This design was run with modified .lib files in place of the original ASAP7 PDK's. Gate delays, capacitances and power were changed (see the excerpt below), so these are not the results of the original ASAP7. The PDK's .lef, .gds and wire RC files are unchanged.

==> config.mk <==
export PLATFORM = asap7
export DESIGN_NAME = writeback_arbiter
export DESIGN_NICKNAME = d
export VERILOG_FILES = /design/src/rtl/writeback_arbiter_pkg.sv /design/src/rtl/writeback_arbiter_rr_arbiter.sv /design/src/rtl/writeback_arbiter.sv
export SDC_FILE = /design/constraint.sdc
export NUM_CORES = 1
export LEC_CHECK = 0
export BUFFER_PORTS_ARGS = -buffer_cell BUFx4_ASAP7_75t_R
export CAP_MARGIN = 20
export CORE_AREA = 1.2 1.2 15.2 15.4
export CORNER = WC
export DETAILED_ROUTE_END_ITERATION = 7
export DIE_AREA = 0 0 16.4 16.6
export GPL_TIMING_DRIVEN = 1
export PLACE_DENSITY = 0.84
export SYNTH_ARGS = -nofsm -noshare
export SYNTH_HDL_FRONTEND = slang
export SYNTH_SLANG_ARGS = --single-unit
export WC_NLDM_LIB_FILES = /design/modified/asap7sc7p5t_AO_RVT_SS_nldm_211120.lib /design/modified/asap7sc7p5t_INVBUF_RVT_SS_nldm_220122.lib /design/modified/asap7sc7p5t_OA_RVT_SS_nldm_211120.lib /design/modified/asap7sc7p5t_SIMPLE_RVT_SS_nldm_211120.lib /design/modified/asap7sc7p5t_SEQ_RVT_SS_nldm_220123.lib
==> constraint.sdc <==
# times in ps, capacitances in fF
create_clock -name clk -period 972 [get_ports clk]
set_clock_uncertainty 5 [all_clocks]
set_input_delay 194.4 -clock clk [delete_from_list [all_inputs] [get_ports clk]]
set_output_delay 194.4 -clock clk [all_outputs]
set_load 0.5 [all_outputs]
==> src/rtl/writeback_arbiter_pkg.sv <==
// Shared X->W types: the packed result record every execute unit hands to writeback.
// Field widths here must agree with the parameters of the blocks that carry the record.
package writeback_arbiter_pkg;

    localparam int XLEN           = 32;
    localparam int ARCH_ADDR_BITS = 5;
    localparam int NUM_UNITS      = 4;
    localparam int SEQ_NUM_BITS   = 5;
    localparam int PHYS_ADDR_BITS = 6;

    typedef struct packed {
        logic                      val;
        logic [XLEN-1:0]           pc;
        logic [SEQ_NUM_BITS-1:0]   seq_num;
        logic [ARCH_ADDR_BITS-1:0] waddr;
        logic [XLEN-1:0]           wdata;
        logic                      wen;
        logic [PHYS_ADDR_BITS-1:0] preg;
        logic [PHYS_ADDR_BITS-1:0] ppreg;
    } xw_result_t;

endpackage

==> src/rtl/writeback_arbiter_rr_arbiter.sv <==
// Round-robin arbiter: scans req from the pointer upward, grants the first requester,
// and moves the pointer past the winner only when the grant is consumed (en_i).
module writeback_arbiter_rr_arbiter #(
    parameter int p_width = 4
) (
    input  logic               clk,
    input  logic               rst,
    input  logic [p_width-1:0] req_i,
    input  logic               en_i,
    output logic [p_width-1:0] gnt_o
);

    localparam int PTR_W = (p_width > 1) ? $clog2(p_width) : 1;

    logic [PTR_W-1:0] ptr_q;
    logic [PTR_W-1:0] ptr_d;
    logic [PTR_W-1:0] win;
    logic             found;

    always_comb begin : p_scan
        int idx;
        idx   = 0;
        gnt_o = '0;
        win   = ptr_q;
        found = 1'b0;
        for (int k = 0; k < p_width; k++) begin
            idx = (int'(ptr_q) + k) % p_width;
            if (!found && req_i[PTR_W'(idx)]) begin
                found               = 1'b1;
                win                 = PTR_W'(idx);
                gnt_o[PTR_W'(idx)]  = 1'b1;
            end
        end
    end

    always_comb begin
        ptr_d = ptr_q;
        if (en_i && found) begin
            ptr_d = (win == PTR_W'(p_width - 1)) ? '0 : win + 1'b1;
        end
    end

    always_ff @(posedge clk or negedge rst) begin
        if (!rst) begin
            ptr_q <= '0;
        end else begin
            ptr_q <= ptr_d;
        end
    end

endmodule

==> src/rtl/writeback_arbiter.sv <==
// Writeback receiver: round-robin pick among execute units, one registered entry that
// drives the register-file write port and the commit notification. Optional build macro
// WRITEBACK_X0_FILTER_EN forces wen low for entries targeting x0.
module writeback_arbiter
    import writeback_arbiter_pkg::*;
#(
    parameter int p_num_units      = NUM_UNITS,
    parameter int p_seq_num_bits   = SEQ_NUM_BITS,
    parameter int p_phys_addr_bits = PHYS_ADDR_BITS
) (
    input  logic                                      clk,
    input  logic                                      rst,
    input  logic [p_num_units-1:0]                    X_val,
    output logic [p_num_units-1:0]                    X_rdy,
    input  logic [p_num_units*32-1:0]                 X_pc,
    input  logic [p_num_units*p_seq_num_bits-1:0]     X_seq_num,
    input  logic [p_num_units*5-1:0]                  X_waddr,
    input  logic [p_num_units*32-1:0]                 X_wdata,
    input  logic [p_num_units-1:0]                    X_wen,
    input  logic [p_num_units*p_phys_addr_bits-1:0]   X_preg,
    input  logic [p_num_units*p_phys_addr_bits-1:0]   X_ppreg,
    output logic                                      rf_wen,
    output logic [p_phys_addr_bits-1:0]               rf_preg,
    output logic [31:0]                               rf_wdata,
    output logic                                      C_val,
    input  logic                                      C_rdy,
    output logic [31:0]                               C_pc,
    output logic [p_seq_num_bits-1:0]                 C_seq_num,
    output logic [4:0]                                C_waddr,
    output logic [p_phys_addr_bits-1:0]               C_preg,
    output logic [p_phys_addr_bits-1:0]               C_ppreg,
    output logic                                      C_wen
);

    logic                   can_accept;
    logic                   xfer;
    logic [p_num_units-1:0] gnt;
    xw_result_t             sel;
    xw_result_t             entry_q;
    xw_result_t             entry_d;

    // A draining entry frees the slot in the same cycle, giving one transfer per clock.
    assign can_accept = !entry_q.val | (entry_q.val & C_rdy);
    assign xfer       = can_accept & (|X_val);
    assign X_rdy      = gnt & {p_num_units{can_accept}};

    writeback_arbiter_rr_arbiter #(
        .p_width (p_num_units)
    ) u_rr_arbiter (
        .clk   (clk),
        .rst   (rst),
        .req_i (X_val),
        .en_i  (can_accept),
        .gnt_o (gnt)
    );

    always_comb begin
        sel = '0;
        for (int u = 0; u < p_num_units; u++) begin
            if (gnt[u]) begin
                sel.val     = 1'b1;
                sel.pc      = X_pc[u*32 +: 32];
                sel.seq_num = X_seq_num[u*p_seq_num_bits +: p_seq_num_bits];
                sel.waddr   = X_waddr[u*5 +: 5];
                sel.wdata   = X_wdata[u*32 +: 32];
                sel.preg    = X_preg[u*p_phys_addr_bits +: p_phys_addr_bits];
                sel.ppreg   = X_ppreg[u*p_phys_addr_bits +: p_phys_addr_bits];
`ifdef WRITEBACK_X0_FILTER_EN
                sel.wen     = X_wen[u] & (X_waddr[u*5 +: 5] != 5'd0);
`else
                sel.wen     = X_wen[u];
`endif
            end
        end
    end

    always_comb begin
        entry_d = entry_q;
        if (xfer) begin
            entry_d = sel;
        end else if (C_rdy) begin
            entry_d.val = 1'b0;
        end
    end

    always_ff @(posedge clk or negedge rst) begin
        if (!rst) begin
            entry_q <= '0;
        end else begin
            entry_q <= entry_d;
        end
    end

    assign C_val     = entry_q.val;
    assign C_pc      = entry_q.pc;
    assign C_seq_num = entry_q.seq_num;
    assign C_waddr   = entry_q.waddr;
    assign C_preg    = entry_q.preg;
    assign C_ppreg   = entry_q.ppreg;
    assign C_wen     = entry_q.wen;

    assign rf_wen    = entry_q.val & C_rdy & entry_q.wen;
    assign rf_preg   = entry_q.preg;
    assign rf_wdata  = entry_q.wdata;

endmodule

==> asap7_excerpts/config.mk <==
# Some lines of asap7/config.mk
# The design's config.mk overrides what is set with ?=.
export DONT_USE_CELLS          = *x1p*_ASAP7* *xp*_ASAP7*
export DONT_USE_CELLS          += SDF* ICG*
export IO_PLACER_H             ?= M4
export IO_PLACER_V             ?= M5
export MIN_ROUTING_LAYER       ?= M2
export MIN_CLK_ROUTING_LAYER   ?= M4
export MAX_ROUTING_LAYER       ?= M7
==> asap7_excerpts/tech.lef <==
# Some lines of asap7/lef/asap7_tech_1x_201209.lef
LAYER M2
  TYPE ROUTING ;
  DIRECTION HORIZONTAL ;
  WIDTH 0.018 ;
  PITCH 0.045 0.036 ;
END M2
LAYER M3
  TYPE ROUTING ;
  DIRECTION VERTICAL ;
  PITCH 0.036 ;
  WIDTH 0.018 ;
END M3
LAYER M4
  TYPE ROUTING ;
  DIRECTION HORIZONTAL ;
  PITCH 0.048 ;
  WIDTH 0.024 ;
END M4
LAYER M5
  TYPE ROUTING ;
  DIRECTION VERTICAL ;
  PITCH 0.048 ;
  WIDTH 0.024 ;
END M5
LAYER M6
  TYPE ROUTING ;
  DIRECTION HORIZONTAL ;
  PITCH 0.064 ;
  WIDTH 0.032 ;
END M6
LAYER M7
  TYPE ROUTING ;
  DIRECTION VERTICAL ;
  PITCH 0.064 ;
  WIDTH 0.032 ;
  TYPE ROUTING ;
  DIRECTION VERTICAL ;
END M7
# Some lines of asap7/lef/asap7sc7p5t_28_R_1x_220121a.lef
SITE asap7sc7p5t
  CLASS CORE ;
  SIZE 0.054 BY 0.270 ;
END asap7sc7p5t
==> asap7_excerpts/setRC.tcl <==
# Some lines of asap7/setRC.tcl
# kohm/um and fF/um, for estimates until the routed wires are extracted.
set_layer_rc -layer M2 -resistance 4.62311E-02 -capacitance 1.84542E-01
set_layer_rc -layer M3 -resistance 3.63251E-02 -capacitance 1.53955E-01
set_layer_rc -layer M4 -resistance 2.03083E-02 -capacitance 1.89434E-01
set_layer_rc -layer M5 -resistance 1.93005E-02 -capacitance 1.71593E-01
set_layer_rc -layer M6 -resistance 1.18619E-02 -capacitance 1.76146E-01
set_layer_rc -layer M7 -resistance 1.25311E-02 -capacitance 1.47030E-01
set_wire_rc -signal -resistance 3.23151E-02 -capacitance 1.73323E-01
set_wire_rc -clock -resistance 5.13971E-02 -capacitance 1.44549E-01
==> asap7_excerpts/modified/cells.lib <==
/* modified .lib (not the original values) */
/* Excerpt of the modified library that the flow read. It holds, for a selection of cell families,
   the type with the most instances after synthesis (run 1). It also covers part of the worst setup
   path after synthesis (run 1). Delay tables are given for some arcs of that path, cut to the rows
   and columns near its slews and loads. Of an arc's conditions, only those that set its delay on
   the path are kept. Further tables are examples, with their first few index points only. Units and
   nominal conditions, the same in each file, are given once. Other cells, attributes and tables are
   omitted. */
/* /design/modified/asap7sc7p5t_AO_RVT_SS_nldm_211120.lib (modified) */
library (asap7sc7p5t_AO_RVT_SS_nldm_211120) {
  delay_model : table_lookup;
  capacitive_load_unit (1,ff);
  leakage_power_unit : "1pW";
  time_unit : "1ps";
  voltage_unit : "1V";
  nom_voltage : 0.63;
  lu_table_template (delay_template_7x7_x1) {
    variable_1 : input_net_transition;
    variable_2 : total_output_net_capacitance;
  }
  power_lut_template (power_template_7x7_x1) {
    variable_1 : input_transition_time;
    variable_2 : total_output_net_capacitance;
  }
  cell (AO21x1_ASAP7_75t_R) {
    area : 0.08748;
    pin (Y) {
      direction : output;
      function : "(A1 * A2) + (B)";
      max_capacitance : 46.08;
      timing () {
        related_pin : "B";
        timing_sense : positive_unate;
        timing_type : combinational;
        when : "(!A1 * A2)";
        cell_fall (delay_template_7x7_x1) {
          index_1 ("5, 10");
          index_2 ("0.72, 1.44");
          values ( \
            "26.2869, 30.1799", \
            "27.3475, 31.2296" \
          );
        }
      }
    }
    pin (A1) {
      direction : input;
      capacitance : 0.43733;
    }
    pin (A2) {
      direction : input;
      capacitance : 0.449014;
    }
    pin (B) {
      direction : input;
      capacitance : 0.44977;
    }
  }
  cell (AO221x1_ASAP7_75t_R) {
    area : 0.1458;
    leakage_power () {
      value : 1242.12;
    }
    pin (Y) {
      direction : output;
      function : "(A1 * A2) + (B1 * B2) + (C)";
      max_capacitance : 46.08;
      internal_power () {
        related_pin : "C";
        when : "(!A1 * !A2 * !B1 * !B2)";
        rise_power (power_template_7x7_x1) {
          index_1 ("5, 10");
          index_2 ("0.72, 1.44");
          values ( \
            "0.0683352, 0.0706931", \
            "0.06725, 0.0696665" \
          );
        }
      }
    }
    pin (A1) {
      direction : input;
      capacitance : 0.371582;
    }
    pin (A2) {
      direction : input;
      capacitance : 0.343968;
    }
    pin (B1) {
      direction : input;
      capacitance : 0.411108;
    }
    pin (B2) {
      direction : input;
      capacitance : 0.383402;
    }
    pin (C) {
      direction : input;
      capacitance : 0.380711;
    }
  }
  cell (AOI211x1_ASAP7_75t_R) {
    area : 0.17496;
    pin (Y) {
      direction : output;
      function : "(!A1 * !B * !C) + (!A2 * !B * !C)";
      max_capacitance : 46.08;
      timing () {
        related_pin : "A2";
        timing_sense : negative_unate;
        timing_type : combinational;
        cell_rise (delay_template_7x7_x1) {
          index_1 ("10, 20");
          index_2 ("1.44, 2.88, 5.76");
          values ( \
            "23.6329, 35.1886, 58.132", \
            "25.393, 37.0066, 60.0229" \
          );
        }
      }
    }
    pin (A1) {
      direction : input;
      capacitance : 0.646621;
    }
    pin (A2) {
      direction : input;
      capacitance : 0.716433;
    }
    pin (B) {
      direction : input;
      capacitance : 0.697099;
    }
    pin (C) {
      direction : input;
      capacitance : 0.768748;
    }
  }
}
/* /design/modified/asap7sc7p5t_INVBUF_RVT_SS_nldm_220122.lib (modified) */
library (asap7sc7p5t_INVBUF_RVT_SS_nldm_211120) {
  lu_table_template (delay_template_7x7_x1) {
    variable_1 : input_net_transition;
    variable_2 : total_output_net_capacitance;
  }
  cell (BUFx2_ASAP7_75t_R) {
    area : 0.0729;
    leakage_power () {
      value : 2074.49;
    }
    pin (Y) {
      direction : output;
      function : "A";
      max_capacitance : 92.16;
      timing () {
        related_pin : "A";
        timing_sense : positive_unate;
        timing_type : combinational;
        cell_rise (delay_template_7x7_x1) {
          index_1 ("80, 160");
          index_2 ("2.88, 5.76");
          values ( \
            "46.5795, 55.3062", \
            "59.3691, 68.1622" \
          );
        }
      }
    }
    pin (A) {
      direction : input;
      capacitance : 0.6078;
    }
  }
  cell (INVx1_ASAP7_75t_R) {
    area : 0.04374;
    leakage_power () {
      value : 551.583;
    }
    pin (Y) {
      direction : output;
      function : "!A";
      max_capacitance : 46.08;
      timing () {
        related_pin : "A";
        timing_sense : negative_unate;
        timing_type : combinational;
        cell_rise (delay_template_7x7_x1) {
          index_1 ("5, 10, 20");
          index_2 ("0.72, 1.44");
          values ( \
            "10.1348, 14.9158", \
            "11.9396, 16.7536", \
            "15.5142, 20.4294" \
          );
        }
      }
    }
    pin (A) {
      direction : input;
      capacitance : 0.463013;
    }
  }
}
/* /design/modified/asap7sc7p5t_OA_RVT_SS_nldm_211120.lib (modified) */
library (asap7sc7p5t_OA_RVT_SS_nldm_211120) {
  lu_table_template (delay_template_7x7_x1) {
    variable_1 : input_net_transition;
    variable_2 : total_output_net_capacitance;
  }
  power_lut_template (power_template_7x7_x1) {
    variable_1 : input_transition_time;
    variable_2 : total_output_net_capacitance;
  }
  cell (OA21x2_ASAP7_75t_R) {
    area : 0.10206;
    leakage_power () {
      value : 1771.93;
    }
    pin (Y) {
      direction : output;
      function : "(A1 * B) + (A2 * B)";
      max_capacitance : 92.16;
      timing () {
        related_pin : "B";
        timing_sense : positive_unate;
        timing_type : combinational;
        when : "(A1 * !A2)";
        cell_rise (delay_template_7x7_x1) {
          index_1 ("10, 20, 40");
          index_2 ("1.44, 2.88");
          values ( \
            "24.8789, 29.2738", \
            "26.7809, 31.1842", \
            "30.5425, 34.9432" \
          );
        }
      }
      internal_power () {
        related_pin : "B";
        when : "(!A1 * A2)";
        rise_power (power_template_7x7_x1) {
          index_1 ("5, 10, 20");
          index_2 ("1.44, 2.88");
          values ( \
            "0.0908516, 0.0948427", \
            "0.0895805, 0.0934309", \
            "0.0874335, 0.0909203" \
          );
        }
      }
    }
    pin (A1) {
      direction : input;
      capacitance : 0.538655;
    }
    pin (A2) {
      direction : input;
      capacitance : 0.57007;
    }
    pin (B) {
      direction : input;
      capacitance : 0.558188;
    }
  }
}
/* /design/modified/asap7sc7p5t_SIMPLE_RVT_SS_nldm_211120.lib (modified) */
library (asap7sc7p5t_SIMPLE_RVT_SS_nldm_211120) {
  lu_table_template (delay_template_7x7_x1) {
    variable_1 : input_net_transition;
    variable_2 : total_output_net_capacitance;
  }
  cell (AND2x2_ASAP7_75t_R) {
    area : 0.08748;
    leakage_power () {
      value : 3319.94;
    }
    pin (Y) {
      direction : output;
      function : "(A * B)";
      max_capacitance : 92.16;
      timing () {
        related_pin : "A";
        timing_sense : positive_unate;
        timing_type : combinational;
        cell_rise (delay_template_7x7_x1) {
          index_1 ("5, 10");
          index_2 ("1.44, 2.88");
          values ( \
            "27.765, 33.3322", \
            "29.1641, 34.7286" \
          );
        }
      }
    }
    pin (A) {
      direction : input;
      capacitance : 0.384847;
    }
    pin (B) {
      direction : input;
      capacitance : 0.421734;
    }
  }
  cell (NAND2x1_ASAP7_75t_R) {
    area : 0.08748;
    leakage_power () {
      value : 1040.3;
    }
    pin (Y) {
      direction : output;
      function : "(!A) + (!B)";
      max_capacitance : 46.08;
      timing () {
        related_pin : "A";
        timing_sense : negative_unate;
        timing_type : combinational;
        cell_rise (delay_template_7x7_x1) {
          index_1 ("5, 10");
          index_2 ("0.72, 1.44");
          values ( \
            "11.0202, 14.5146", \
            "12.2307, 15.7551" \
          );
        }
      }
    }
    pin (A) {
      direction : input;
      capacitance : 0.776915;
    }
    pin (B) {
      direction : input;
      capacitance : 0.776533;
    }
  }
  cell (NOR2x1_ASAP7_75t_R) {
    area : 0.08748;
    leakage_power () {
      value : 1257.85;
    }
    pin (Y) {
      direction : output;
      function : "(!A * !B)";
      max_capacitance : 46.08;
      timing () {
        related_pin : "A";
        timing_sense : negative_unate;
        timing_type : combinational;
        cell_rise (delay_template_7x7_x1) {
          index_1 ("5, 10, 20");
          index_2 ("0.72, 1.44");
          values ( \
            "9.90074, 13.2023", \
            "11.0595, 14.3856", \
            "13.0656, 16.4165" \
          );
        }
      }
    }
    pin (A) {
      direction : input;
      capacitance : 0.817978;
    }
    pin (B) {
      direction : input;
      capacitance : 0.831419;
    }
  }
  cell (OR3x1_ASAP7_75t_R) {
    area : 0.08748;
    leakage_power () {
      value : 1117.62;
    }
    pin (Y) {
      direction : output;
      function : "(A) + (B) + (C)";
      max_capacitance : 46.08;
      timing () {
        related_pin : "A";
        timing_sense : positive_unate;
        timing_type : combinational;
        cell_rise (delay_template_7x7_x1) {
          index_1 ("5, 10");
          index_2 ("0.72, 1.44");
          values ( \
            "16.1707, 20.2673", \
            "17.6366, 21.7534" \
          );
        }
      }
    }
    pin (A) {
      direction : input;
      capacitance : 0.450327;
    }
    pin (B) {
      direction : input;
      capacitance : 0.41894;
    }
    pin (C) {
      direction : input;
      capacitance : 0.419368;
    }
  }
  cell (TIEHIx1_ASAP7_75t_R) {
    area : 0.04374;
    leakage_power () {
      value : 0.880246;
    }
    pin (H) {
      direction : output;
      function : "1";
    }
  }
  cell (XNOR2x2_ASAP7_75t_R) {
    area : 0.16038;
    leakage_power () {
      value : 3017.56;
    }
    pin (Y) {
      direction : output;
      function : "(A * B) + (!A * !B)";
      max_capacitance : 92.16;
      timing () {
        related_pin : "A";
        timing_sense : positive_unate;
        timing_type : combinational;
        when : "B";
        cell_rise (delay_template_7x7_x1) {
          index_1 ("5, 10");
          index_2 ("1.44, 2.88");
          values ( \
            "26.4252, 31.302", \
            "27.5219, 32.4004" \
          );
        }
      }
    }
    pin (A) {
      direction : input;
      capacitance : 1.09165;
    }
    pin (B) {
      direction : input;
      capacitance : 1.03914;
    }
  }
}
/* /design/modified/asap7sc7p5t_SEQ_RVT_SS_nldm_220123.lib (modified) */
library (asap7sc7p5t_SEQ_RVT_SS_nldm_220123) {
  lu_table_template (delay_template_7x7) {
    variable_1 : input_net_transition;
    variable_2 : total_output_net_capacitance;
  }
  power_lut_template (passive_power_template_7x1) {
    variable_1 : input_transition_time;
  }
  cell (DFFASRHQNx1_ASAP7_75t_R) {
    area : 0.37908;
    leakage_power () {
      value : 5566.1;
    }
    pin (QN) {
      direction : output;
      function : "IQN";
      max_capacitance : 46.08;
      timing () {
        related_pin : "CLK";
        timing_sense : non_unate;
        timing_type : rising_edge;
        cell_rise (delay_template_7x7) {
          index_1 ("5, 10");
          index_2 ("0.72, 1.44");
          values ( \
            "69.3782, 76.8585", \
            "71.0729, 78.5667" \
          );
        }
      }
    }
    pin (CLK) {
      direction : input;
      capacitance : 0.390584;
      internal_power () {
        when : "(!D * !RESETN * !SETN * !QN)";
        rise_power (passive_power_template_7x1) {
          index_1 ("5, 10, 20");
          values ( \
            "0.263212, 0.261263, 0.258175" \
          );
        }
      }
    }
    pin (D) {
      direction : input;
      capacitance : 0.47503;
    }
    pin (RESETN) {
      direction : input;
      capacitance : 0.633622;
    }
    pin (SETN) {
      direction : input;
      capacitance : 0.923769;
    }
    ff (IQN,IQNN) {
      clear : "!SETN";
      clocked_on : "CLK";
      next_state : "!D";
      preset : "!RESETN";
    }
  }
}
Results with the modified .lib:
# Use of the excerpt's cells after synthesis (run 1)
# synth_cells_by_type
lib_cell	count	total_area_um2
OA21x2	92	9.390
DFFASRHQNx1	90	34.117
INVx1	90	3.937
AO221x1	87	12.685
BUFx2	42	3.062
AO21x1	4	0.350
NOR2x1	3	0.262
OR3x1	3	0.262
AND2x2	2	0.175
AOI211x1	1	0.175
XNOR2x2	1	0.160
NAND2x1	1	0.087
TIEHIx1	1	0.044
other types (12)	17	2.027
total	434	66.733

# Slew, load and delay along the worst setup path after synthesis (run 1)
# No wires, ideal clock.
# synth_path_start
path_type	input to output
port_arrival_ps	194.4
# synth_arcs
lib_cell	pins	edge_in_out	input_transition_ps	fanout	load_cap_fF	cell_delay_ps
AO21x1	B to Y	fall to fall	0.0	1	0.72	25.2
AOI211x1	A2 to Y	fall to rise	13.0	8	5.60	57.4
BUFx2	A to Y	rise to rise	111.2	10	3.75	54.2
OA21x2	B to Y	rise to rise	31.5	1	0.50	26.1
# synth_capture
arrival_time_ps	357.3
required_time_ps	772.6
slack_ps	415.3

Results with the modified .lib:
==> results of run 1 <==
[power by group]
part | internal (W) | switching, W
clock network | 0.0000118 | 0.0000272
logic | 0.000115 | 0.0000963
registers | 0.000181 | 0.0000121
[through the flow]
stage | cell area [um^2] | std cells | hold WS, ps | worst slack, ps
2_1_floorplan | 70.7 | 524 | 84.7 | 415
3_3_place_gp | 98.8 | 863 | 85.6 | 287
3_5_place_dp | 98.8 | 863 | 85.7 | 286
4_1_cts | 100 | 879 | 84.8 | 284
5_1_grt | 100 | 879 | 87.0 | 274
6_report | 100 | 879 | 85.1 | 290
[routing by layer]
layer	GRT usage (%)	up-vias	share of wire, %
M4	3.88	188	14
M6	0	0	0
M3	14.8	533	44
M7	0	-	0
M5	5.32	2	9.7
M2	18.0	3049	33
M1	-	2124	-
[synth_stat cells]
| cell | number |
|---|---|
| OA21x2 | 92 |
| DFFASRHQNx1 | 90 |
| INVx1 | 90 |
| AO221x1 | 87 |
| BUFx2 | 42 |
| AO21x1 | 4 |
| AO22x1 | 4 |
| NOR2x1 | 3 |
| OR3x1 | 3 |
| AND2x2 | 2 |
| BUFx3 | 2 |
| BUFx6f | 2 |
| AND2x4 | 1 |
| AND3x1 | 1 |
| AO222x2 | 1 |
| AOI211x1 | 1 |
| AOI21x1 | 1 |
| INVx3 | 1 |
| NAND2x1 | 1 |
| OAI22x1 | 1 |
| OR2x2 | 1 |
| TIEHIx1 | 1 |
| TIELOx1 | 1 |
| XNOR2x2 | 1 |
| XOR2x2 | 1 |
[sequential cells by signal (all words and copies together), names as in the netlist]
name and count:
C_pc 32, C_ppreg 6, C_preg 6, C_seq_num 5, C_val 1, C_waddr 5
C_wen 1, rf_wdata 32, u_rr_arbiter.ptr_q 2
[final timing paths]
check	start	cells past startpoint	slack (ps)	endpoint
worst max-delay path	X_val[2]	7	290	X_rdy[0]
worst min-delay path	rf_wdata[18]$_DFFE_PN0P_	2	85	rf_wdata[18]$_DFFE_PN0P_
worst max register to register	C_val$_DFFE_PN0P_	4	477	C_pc[5]$_DFFE_PN0P_
worst min register to register	rf_wdata[18]$_DFFE_PN0P_	2	85	rf_wdata[18]$_DFFE_PN0P_
max in group asynchronous	rst	2	625	C_pc[31]$_DFFE_PN0P_
min in group asynchronous	rst	1	118	C_preg[1]$_DFFE_PN0P_
[cell type report]
cell class / instances / area, um^2 / share of cell area (%)
sequential: 90 / 34.1 / 34.0
timing repair buffer: 281 / 28.6 / 28.5
multi-input combinational: 205 / 25.0 / 24.9
tie: 92 / 4.02 / 4.02
inverter: 91 / 4.01 / 4.00
tap: 104 / 3.03 / 3.03
clock buffer: 9 / 0.919 / 0.916
clock inverter: 7 / 0.525 / 0.524
[cell families after synthesis]
family | share of synthesized area, %
and+or+nand+nor | 1.66
AOI/OAI and AO/OA | 35.3
DFF | 51.1
other | 0.131
buffers and inverters | 11.3
xor gates and xnor gates | 0.481
[critical path: stages]
cell	delay, ps
BUFx4	37
NOR2x1	22
OA21x2	27
AO21x1	19
AND2x4	99
OA21x2	48
BUFx4	30
==> flow_summary.ini, run 1 <==
[floorplanning]
num_rows = 52
dieHeight_um = 16.6
die_area_um2 = 272
start_util_pct = 34.1
die_w_um = 16.4
ios = 454
coreArea_um2 = 196

[drt]
wl_m2_um = 632
postRouteAntennaNets = 0
wl_m4_um = 262
drc_errors = 0
drtIter0Drc = 220
vias_per_cell = 6.71
wl_m3_um = 850
drt-total-wl_mm = 1.93
vias = 5896
routedWlPerCell_um = 2.20
dr.pass1.iters = 4

[layout]
final_net_count = 1125
layout.cells.most_common = BUFx4
antenna_cells = 0
layout_common_cells = BUFx4, INVx1, OA21x2, DFFASRHQNx1, TIEHIx1
n_fill_cell = 1014
utilization_pct = 51.2
drive_gt1_share_pct = 51.0
syn2layout_area_growth_pct = 50.2

[grt]
grt_start_max_net_pins = 90
grt_use_total_pct = 8.42
grt_overflow = 0
grt_pass1_wl_mm = 2.93
grt_pass1_vias = 5584

[clock_network]
cts_resized = 0
cts.reportedPaths.clkPinSlew_ps = 34
cts_buffers = 9
h-tree-depth = 3
cts_tree = built
clockBufferDepth = 2
cts_setup_buffers = 0
cts_sinks = 90
cts_hold_buf = 0
clk_latency_ps = 84
clock-root-buffer = BUFx4

[setup_path]
cp.required_ps = 773
critPathKind = in -> out
cp-start-kind = primary input
critPathCaptureType = output pin
crit_arrival_ps = 483
worst-path-max-fanout = 89

[yosys]
syn-instance-count = 434
ys_types = 25
synth_seq_cells = 90
ys_top_cells_by_area = DFFASRHQNx1, AO221x1, OA21x2, INVx1, BUFx2
ys_seq_area_share_pct = 51.1
yosysTopAreaCellShare_pct = 51.1
syn_avg_cell_area_um2 = 0.154
ys_warn_count = 1
synthesis.area_um2 = 66.7
synth_top_area_cell = DFFASRHQNx1

[timing]
rsz0062_at_grt = false
min_period_ps = 682
maxSlewViolCount = 0
tightest_slew_ps = 309
tns_ps = 0
finalHoldViolations = 0
fmax_ghz = 1.47
layout_worst_path_cycle_share_pct = 70.2
max_slew_margin_pct = 3.37
setup_viol_count_final = 0

[placement]
io_buffers = 277
gp_congestion = 0.546
dp.final_hpwl_mm = 1.45

[power_and_ir_drop]
peakVddDrop_mv = 1.09
p_per_area_nw_per_um2 = 4430
finalPower_w = 0.000444
p_leak_nw = 1070

[min_path]
min_path_type = reg -> reg

[job]
maxCapViolCount = 0

[status]
status = complete, no violations
Power figures use the tool's default switching activity.
==> inputs of run 2 (changes only) <==
clock period = 680 ps   (was 972 ps; I/O delays follow)
Results with the modified .lib:
==> flow_summary.ini, run 2 (synthesis results as in run 1) <==
[drt]
drc_errors = 0
vias_per_cell = 6.74
wl_m2_um = 638
wl_m4_um = 263
drtIter0Drc = 254
postRouteAntennaNets = 0
routedWlPerCell_um = 2.23
dr.pass1.iters = 5
vias = 5949
drt-total-wl_mm = 1.97
wl_m3_um = 882

[clock_network]
cts_setup_buffers = 0
clk_latency_ps = 84
cts.reportedPaths.clkPinSlew_ps = 37
cts_buffers = 9
clockBufferDepth = 2
h-tree-depth = 3
clock-root-buffer = BUFx4
cts_hold_buf = 0
cts_resized = 0
cts_sinks = 90
cts_tree = built

[grt]
grt_use_total_pct = 8.63
grt_overflow = 0
grt_pass1_wl_mm = 3.00
grt_pass1_vias = 5684
grt_start_max_net_pins = 66

[layout]
layout_common_cells = BUFx4, INVx1, OA21x2, DFFASRHQNx1, TIEHIx1
utilization_pct = 51.4
syn2layout_area_growth_pct = 50.7
multiInputGateArea_um2 = 25.0
final_net_count = 1128
layout.cells.most_common = BUFx4
drive_gt1_share_pct = 51.3
antenna_cells = 0
n_fill_cell = 1009
seq_area_um2 = 34.1

[timing]
layout_worst_path_cycle_share_pct = 81.0
fmax_ghz = 1.82
rsz0062_at_grt = false
maxSlewViolCount = 0
setup_viol_count_final = 0
max_slew_margin_pct = 31.6
tightest_slew_ps = 219
tns_ps = 0
min_period_ps = 551
finalHoldViolations = 0

[floorplanning]
coreArea_um2 = 196
dieHeight_um = 16.6
num_rows = 52
start_util_pct = 34.1
die_area_um2 = 272
die_w_um = 16.4
ios = 454

[setup_path]
worst-path-max-fanout = 45
cp-start-kind = flip-flop
crit_arrival_ps = 410
rr_startpoint = u_rr_arbiter.ptr_q[1]$_DFFE_PN0P_
critPathCaptureType = output pin
rr_endpoint = C_waddr[1]$_DFFE_PN0P_
cp.required_ps = 539
critPathKind = reg -> out
endpoint = X_rdy[0]
reg2reg_depth = 6
crit_start = u_rr_arbiter.ptr_q[1]$_DFFE_PN0P_
reg2reg_slack_ps = 207

[power_and_ir_drop]
sw_frac_of_total_pct = 30.7
combinationalPowerShare_pct = 47.6
p_leak_nw = 1070
p_per_area_nw_per_um2 = 6330
power_frac_clock_pct = 9.0
internal_power_w = 0.000440
peakVddDrop_mv = 1.57
p_sw_w = 0.000196
power_frac_seq_pct = 43.4

[min_path]
min_path_type = in -> async

[placement]
gp_congestion = 0.544
io_buffers = 277
dp.final_hpwl_mm = 1.52

[job]
maxCapViolCount = 0

[status]
status = complete, no violations
run 2: critical path: stages (launching register included):
cell and delay (ps):
DFFASRHQNx1 128, OA21x2 38, AO21x1 28, AND2x4 56
OA21x2 35, BUFx4 35
run 2: power groups by stage:
stage               clock network (W)  registers, W  logic [W]
global route                0.0000631      0.000279   0.000323
global placement                    0      0.000279   0.000303
floorplan                           0      0.000278   0.000181
CTS                         0.0000587      0.000277   0.000307
finish                      0.0000572      0.000276   0.000303
detailed placement                  0      0.000281   0.000305
run 2: cell type report:
| type | instances | share of cell area (%) |
|---|---|---|
| clock buffers | 10 | 1.00 |
| flip-flops and latches | 90 | 33.9 |
| clock inverters | 6 | 0.464 |
| multi-input cells | 205 | 24.9 |
| repair buffers | 284 | 28.8 |
| inverters | 91 | 3.99 |
| well taps | 104 | 3.01 |
| tie cells | 92 | 4.00 |
run 2: layer usage:
layer / up-vias / global-route usage [%] / share of wire (%)
M1: 2130 / - / -
M2: 3136 / 17.7 / 32
M3: 498 / 15.6 / 45
M4: 183 / 4.71 / 13
M5: 2 / 4.90 / 9.2
M6: 0 / 0 / 0
M7: - / 0 / 0
run 2: per-stage QoR:
step	cell area (um^2)	total power [W]	hold WS (ps)	cells	setup WS [ps]
floorplan	70.7	0.000459	84.7	524	240
global placement	99.1	0.000582	85.7	866	158
detailed placement	99.1	0.000586	85.8	866	156
CTS	101	0.000642	80.2	882	126
global route	101	0.000665	73.6	882	114
finish	101	0.000637	72.2	882	129
run 2: how the worst min path moves through the flow:
stage,to,slack (ps),from
after global routing,C_preg[1]$_DFFE_PN0P_,74,rst
final,C_preg[1]$_DFFE_PN0P_,72,rst
after global placement,C_ppreg[5]$_DFFE_PN0P_,86,C_ppreg[5]$_DFFE_PN0P_
after detailed placement,rf_wdata[31]$_DFFE_PN0P_,86,rf_wdata[31]$_DFFE_PN0P_
after CTS,rf_wdata[5]$_DFFE_PN0P_,80,rst
after floorplan,C_pc[0]$_DFFE_PN0P_,85,C_pc[0]$_DFFE_PN0P_
==> inputs of run 3 (changes only) <==
clock period = 540 ps   (was 680 ps; I/O delays follow)
Results with the modified .lib:
==> flow_summary.ini, run 3 (synthesis results as in run 1) <==
[status]
status = complete, no violations

[setup_path]
crit_arrival_ps = 369
worst-path-max-fanout = 7
cp.required_ps = 427
critPathKind = reg -> out
cp-start-kind = flip-flop
critPathCaptureType = output pin

[floorplanning]
start_util_pct = 34.1
coreArea_um2 = 196
die_w_um = 16.4
num_rows = 52
ios = 454
dieHeight_um = 16.6
die_area_um2 = 272

[min_path]
min_path_type = in -> async

[drt]
drtIter0Drc = 265
postRouteAntennaNets = 0
dr.pass1.iters = 4
drt-total-wl_mm = 1.96
routedWlPerCell_um = 2.21
vias_per_cell = 6.72
vias = 5949
drc_errors = 0

[grt]
grt_overflow = 0
grt_start_max_net_pins = 91
grt_use_total_pct = 8.56
grt_pass1_vias = 5740
grt_pass1_wl_mm = 2.99

[timing]
rsz0062_at_grt = false
tightest_slew_ps = 196
layout_worst_path_cycle_share_pct = 89.3
finalHoldViolations = 0
min_period_ps = 482
setup_viol_count_final = 0
max_slew_margin_pct = 38.7
maxSlewViolCount = 0
fmax_ghz = 2.07
tns_ps = 0

[layout]
layout_common_cells = BUFx4, OA21x2, DFFASRHQNx1, TIEHIx1, INVx1
antenna_cells = 0
drive_gt1_share_pct = 51.7
syn2layout_area_growth_pct = 52.8
layout.cells.most_common = BUFx4
design_area_um2 = 102
final_net_count = 1131

[clock_network]
cts_sinks = 90
clock-root-buffer = BUFx4
clockBufferDepth = 2
cts_resized = 0
cts.reportedPaths.clkPinSlew_ps = 38
cts_buffers = 9
cts_tree = built
cts_hold_buf = 0
h-tree-depth = 3
clk_latency_ps = 84
cts_setup_buffers = 0

[power_and_ir_drop]
peakVddDrop_mv = 1.73
p_per_area_nw_per_um2 = 7920
p_leak_nw = 1100

[placement]
dp.final_hpwl_mm = 1.51
io_buffers = 277
gp_congestion = 0.560
placed_cell_area_um2 = 99.2

[job]
maxCapViolCount = 0
-- run 3: metal layers --
metal | vias up | routed length, um | global-route usage [%]
M1 | 2136 | - | -
M2 | 3128 | 615 | 17.0
M7 | - | 0 | 0
M6 | 0 | 0 | 0
M5 | 0 | 190 | 5.26
M3 | 502 | 891 | 16.0
M4 | 183 | 264 | 4.19
-- run 3: final cells by class --
| class | instances | area, um^2 |
|---|---|---|
| fill | 1020 | 93.6 |
| clock inverter | 6 | 1.04 |
| tap | 104 | 3.03 |
| sequential | 90 | 34.1 |
| timing repair buffer | 287 | 29.7 |
| multi-input combinational | 205 | 25.0 |
| tie | 92 | 4.02 |
| inverter | 91 | 4.01 |
| clock buffer | 10 | 1.04 |
-- run 3: worst paths after layout --
kind / depth (start not counted) / to / startpoint / slack, ps
min reg2reg: 2 / C_pc[2]$_DFFE_PN0P_ / C_pc[2]$_DFFE_PN0P_ / 85
max: 5 / X_rdy[1] / u_rr_arbiter.ptr_q[1]$_DFFE_PN0P_ / 58
min in group clk: 3 / rf_wdata[15]$_DFFE_PN0P_ / X_wdata[15] / 67
min: 1 / rf_wdata[5]$_DFFE_PN0P_ / rst / 12
max reg2reg: 6 / rf_wdata[21]$_DFFE_PN0P_ / u_rr_arbiter.ptr_q[1]$_DFFE_PN0P_ / 95
max in group asynchronous: 3 / C_pc[20]$_DFFE_PN0P_ / rst / 390
-- run 3: per-stage QoR --
step / power [W] / hold slack, ps / util (%) / instances / worst slack [ps]
2_1_floorplan: 0.000578 / 77.0 / - / 524 / 128
3_3_place_gp: 0.000733 / 85.7 / 50.7 / 867 / 105
3_5_place_dp: 0.000738 / 85.8 / 50.7 / 867 / 104
4_1_cts: 0.000814 / 63.6 / 51.8 / 883 / 52.4
5_1_grt: 0.000845 / 5.26 / 52.1 / 885 / 37.6
6_report: 0.000808 / 11.9 / 52.1 / 885 / 57.5
-- run 3: where the power goes --
group | internal (W) | leakage [nW] | switching (W)
logic | 0.000207 | 779 | 0.000175
registers | 0.000325 | 293 | 0.0000223
clock network | 0.0000247 | 26.6 | 0.0000529
total | 0.000557 | 1100 | 0.000250
-- run 3: critical path: stages, from the launching register on --
cell	delay [ps]
DFFASRHQNx1	128
INVx3	32
AO21x1	28
AOI211x1	32
OA21x2	30
BUFx4	35
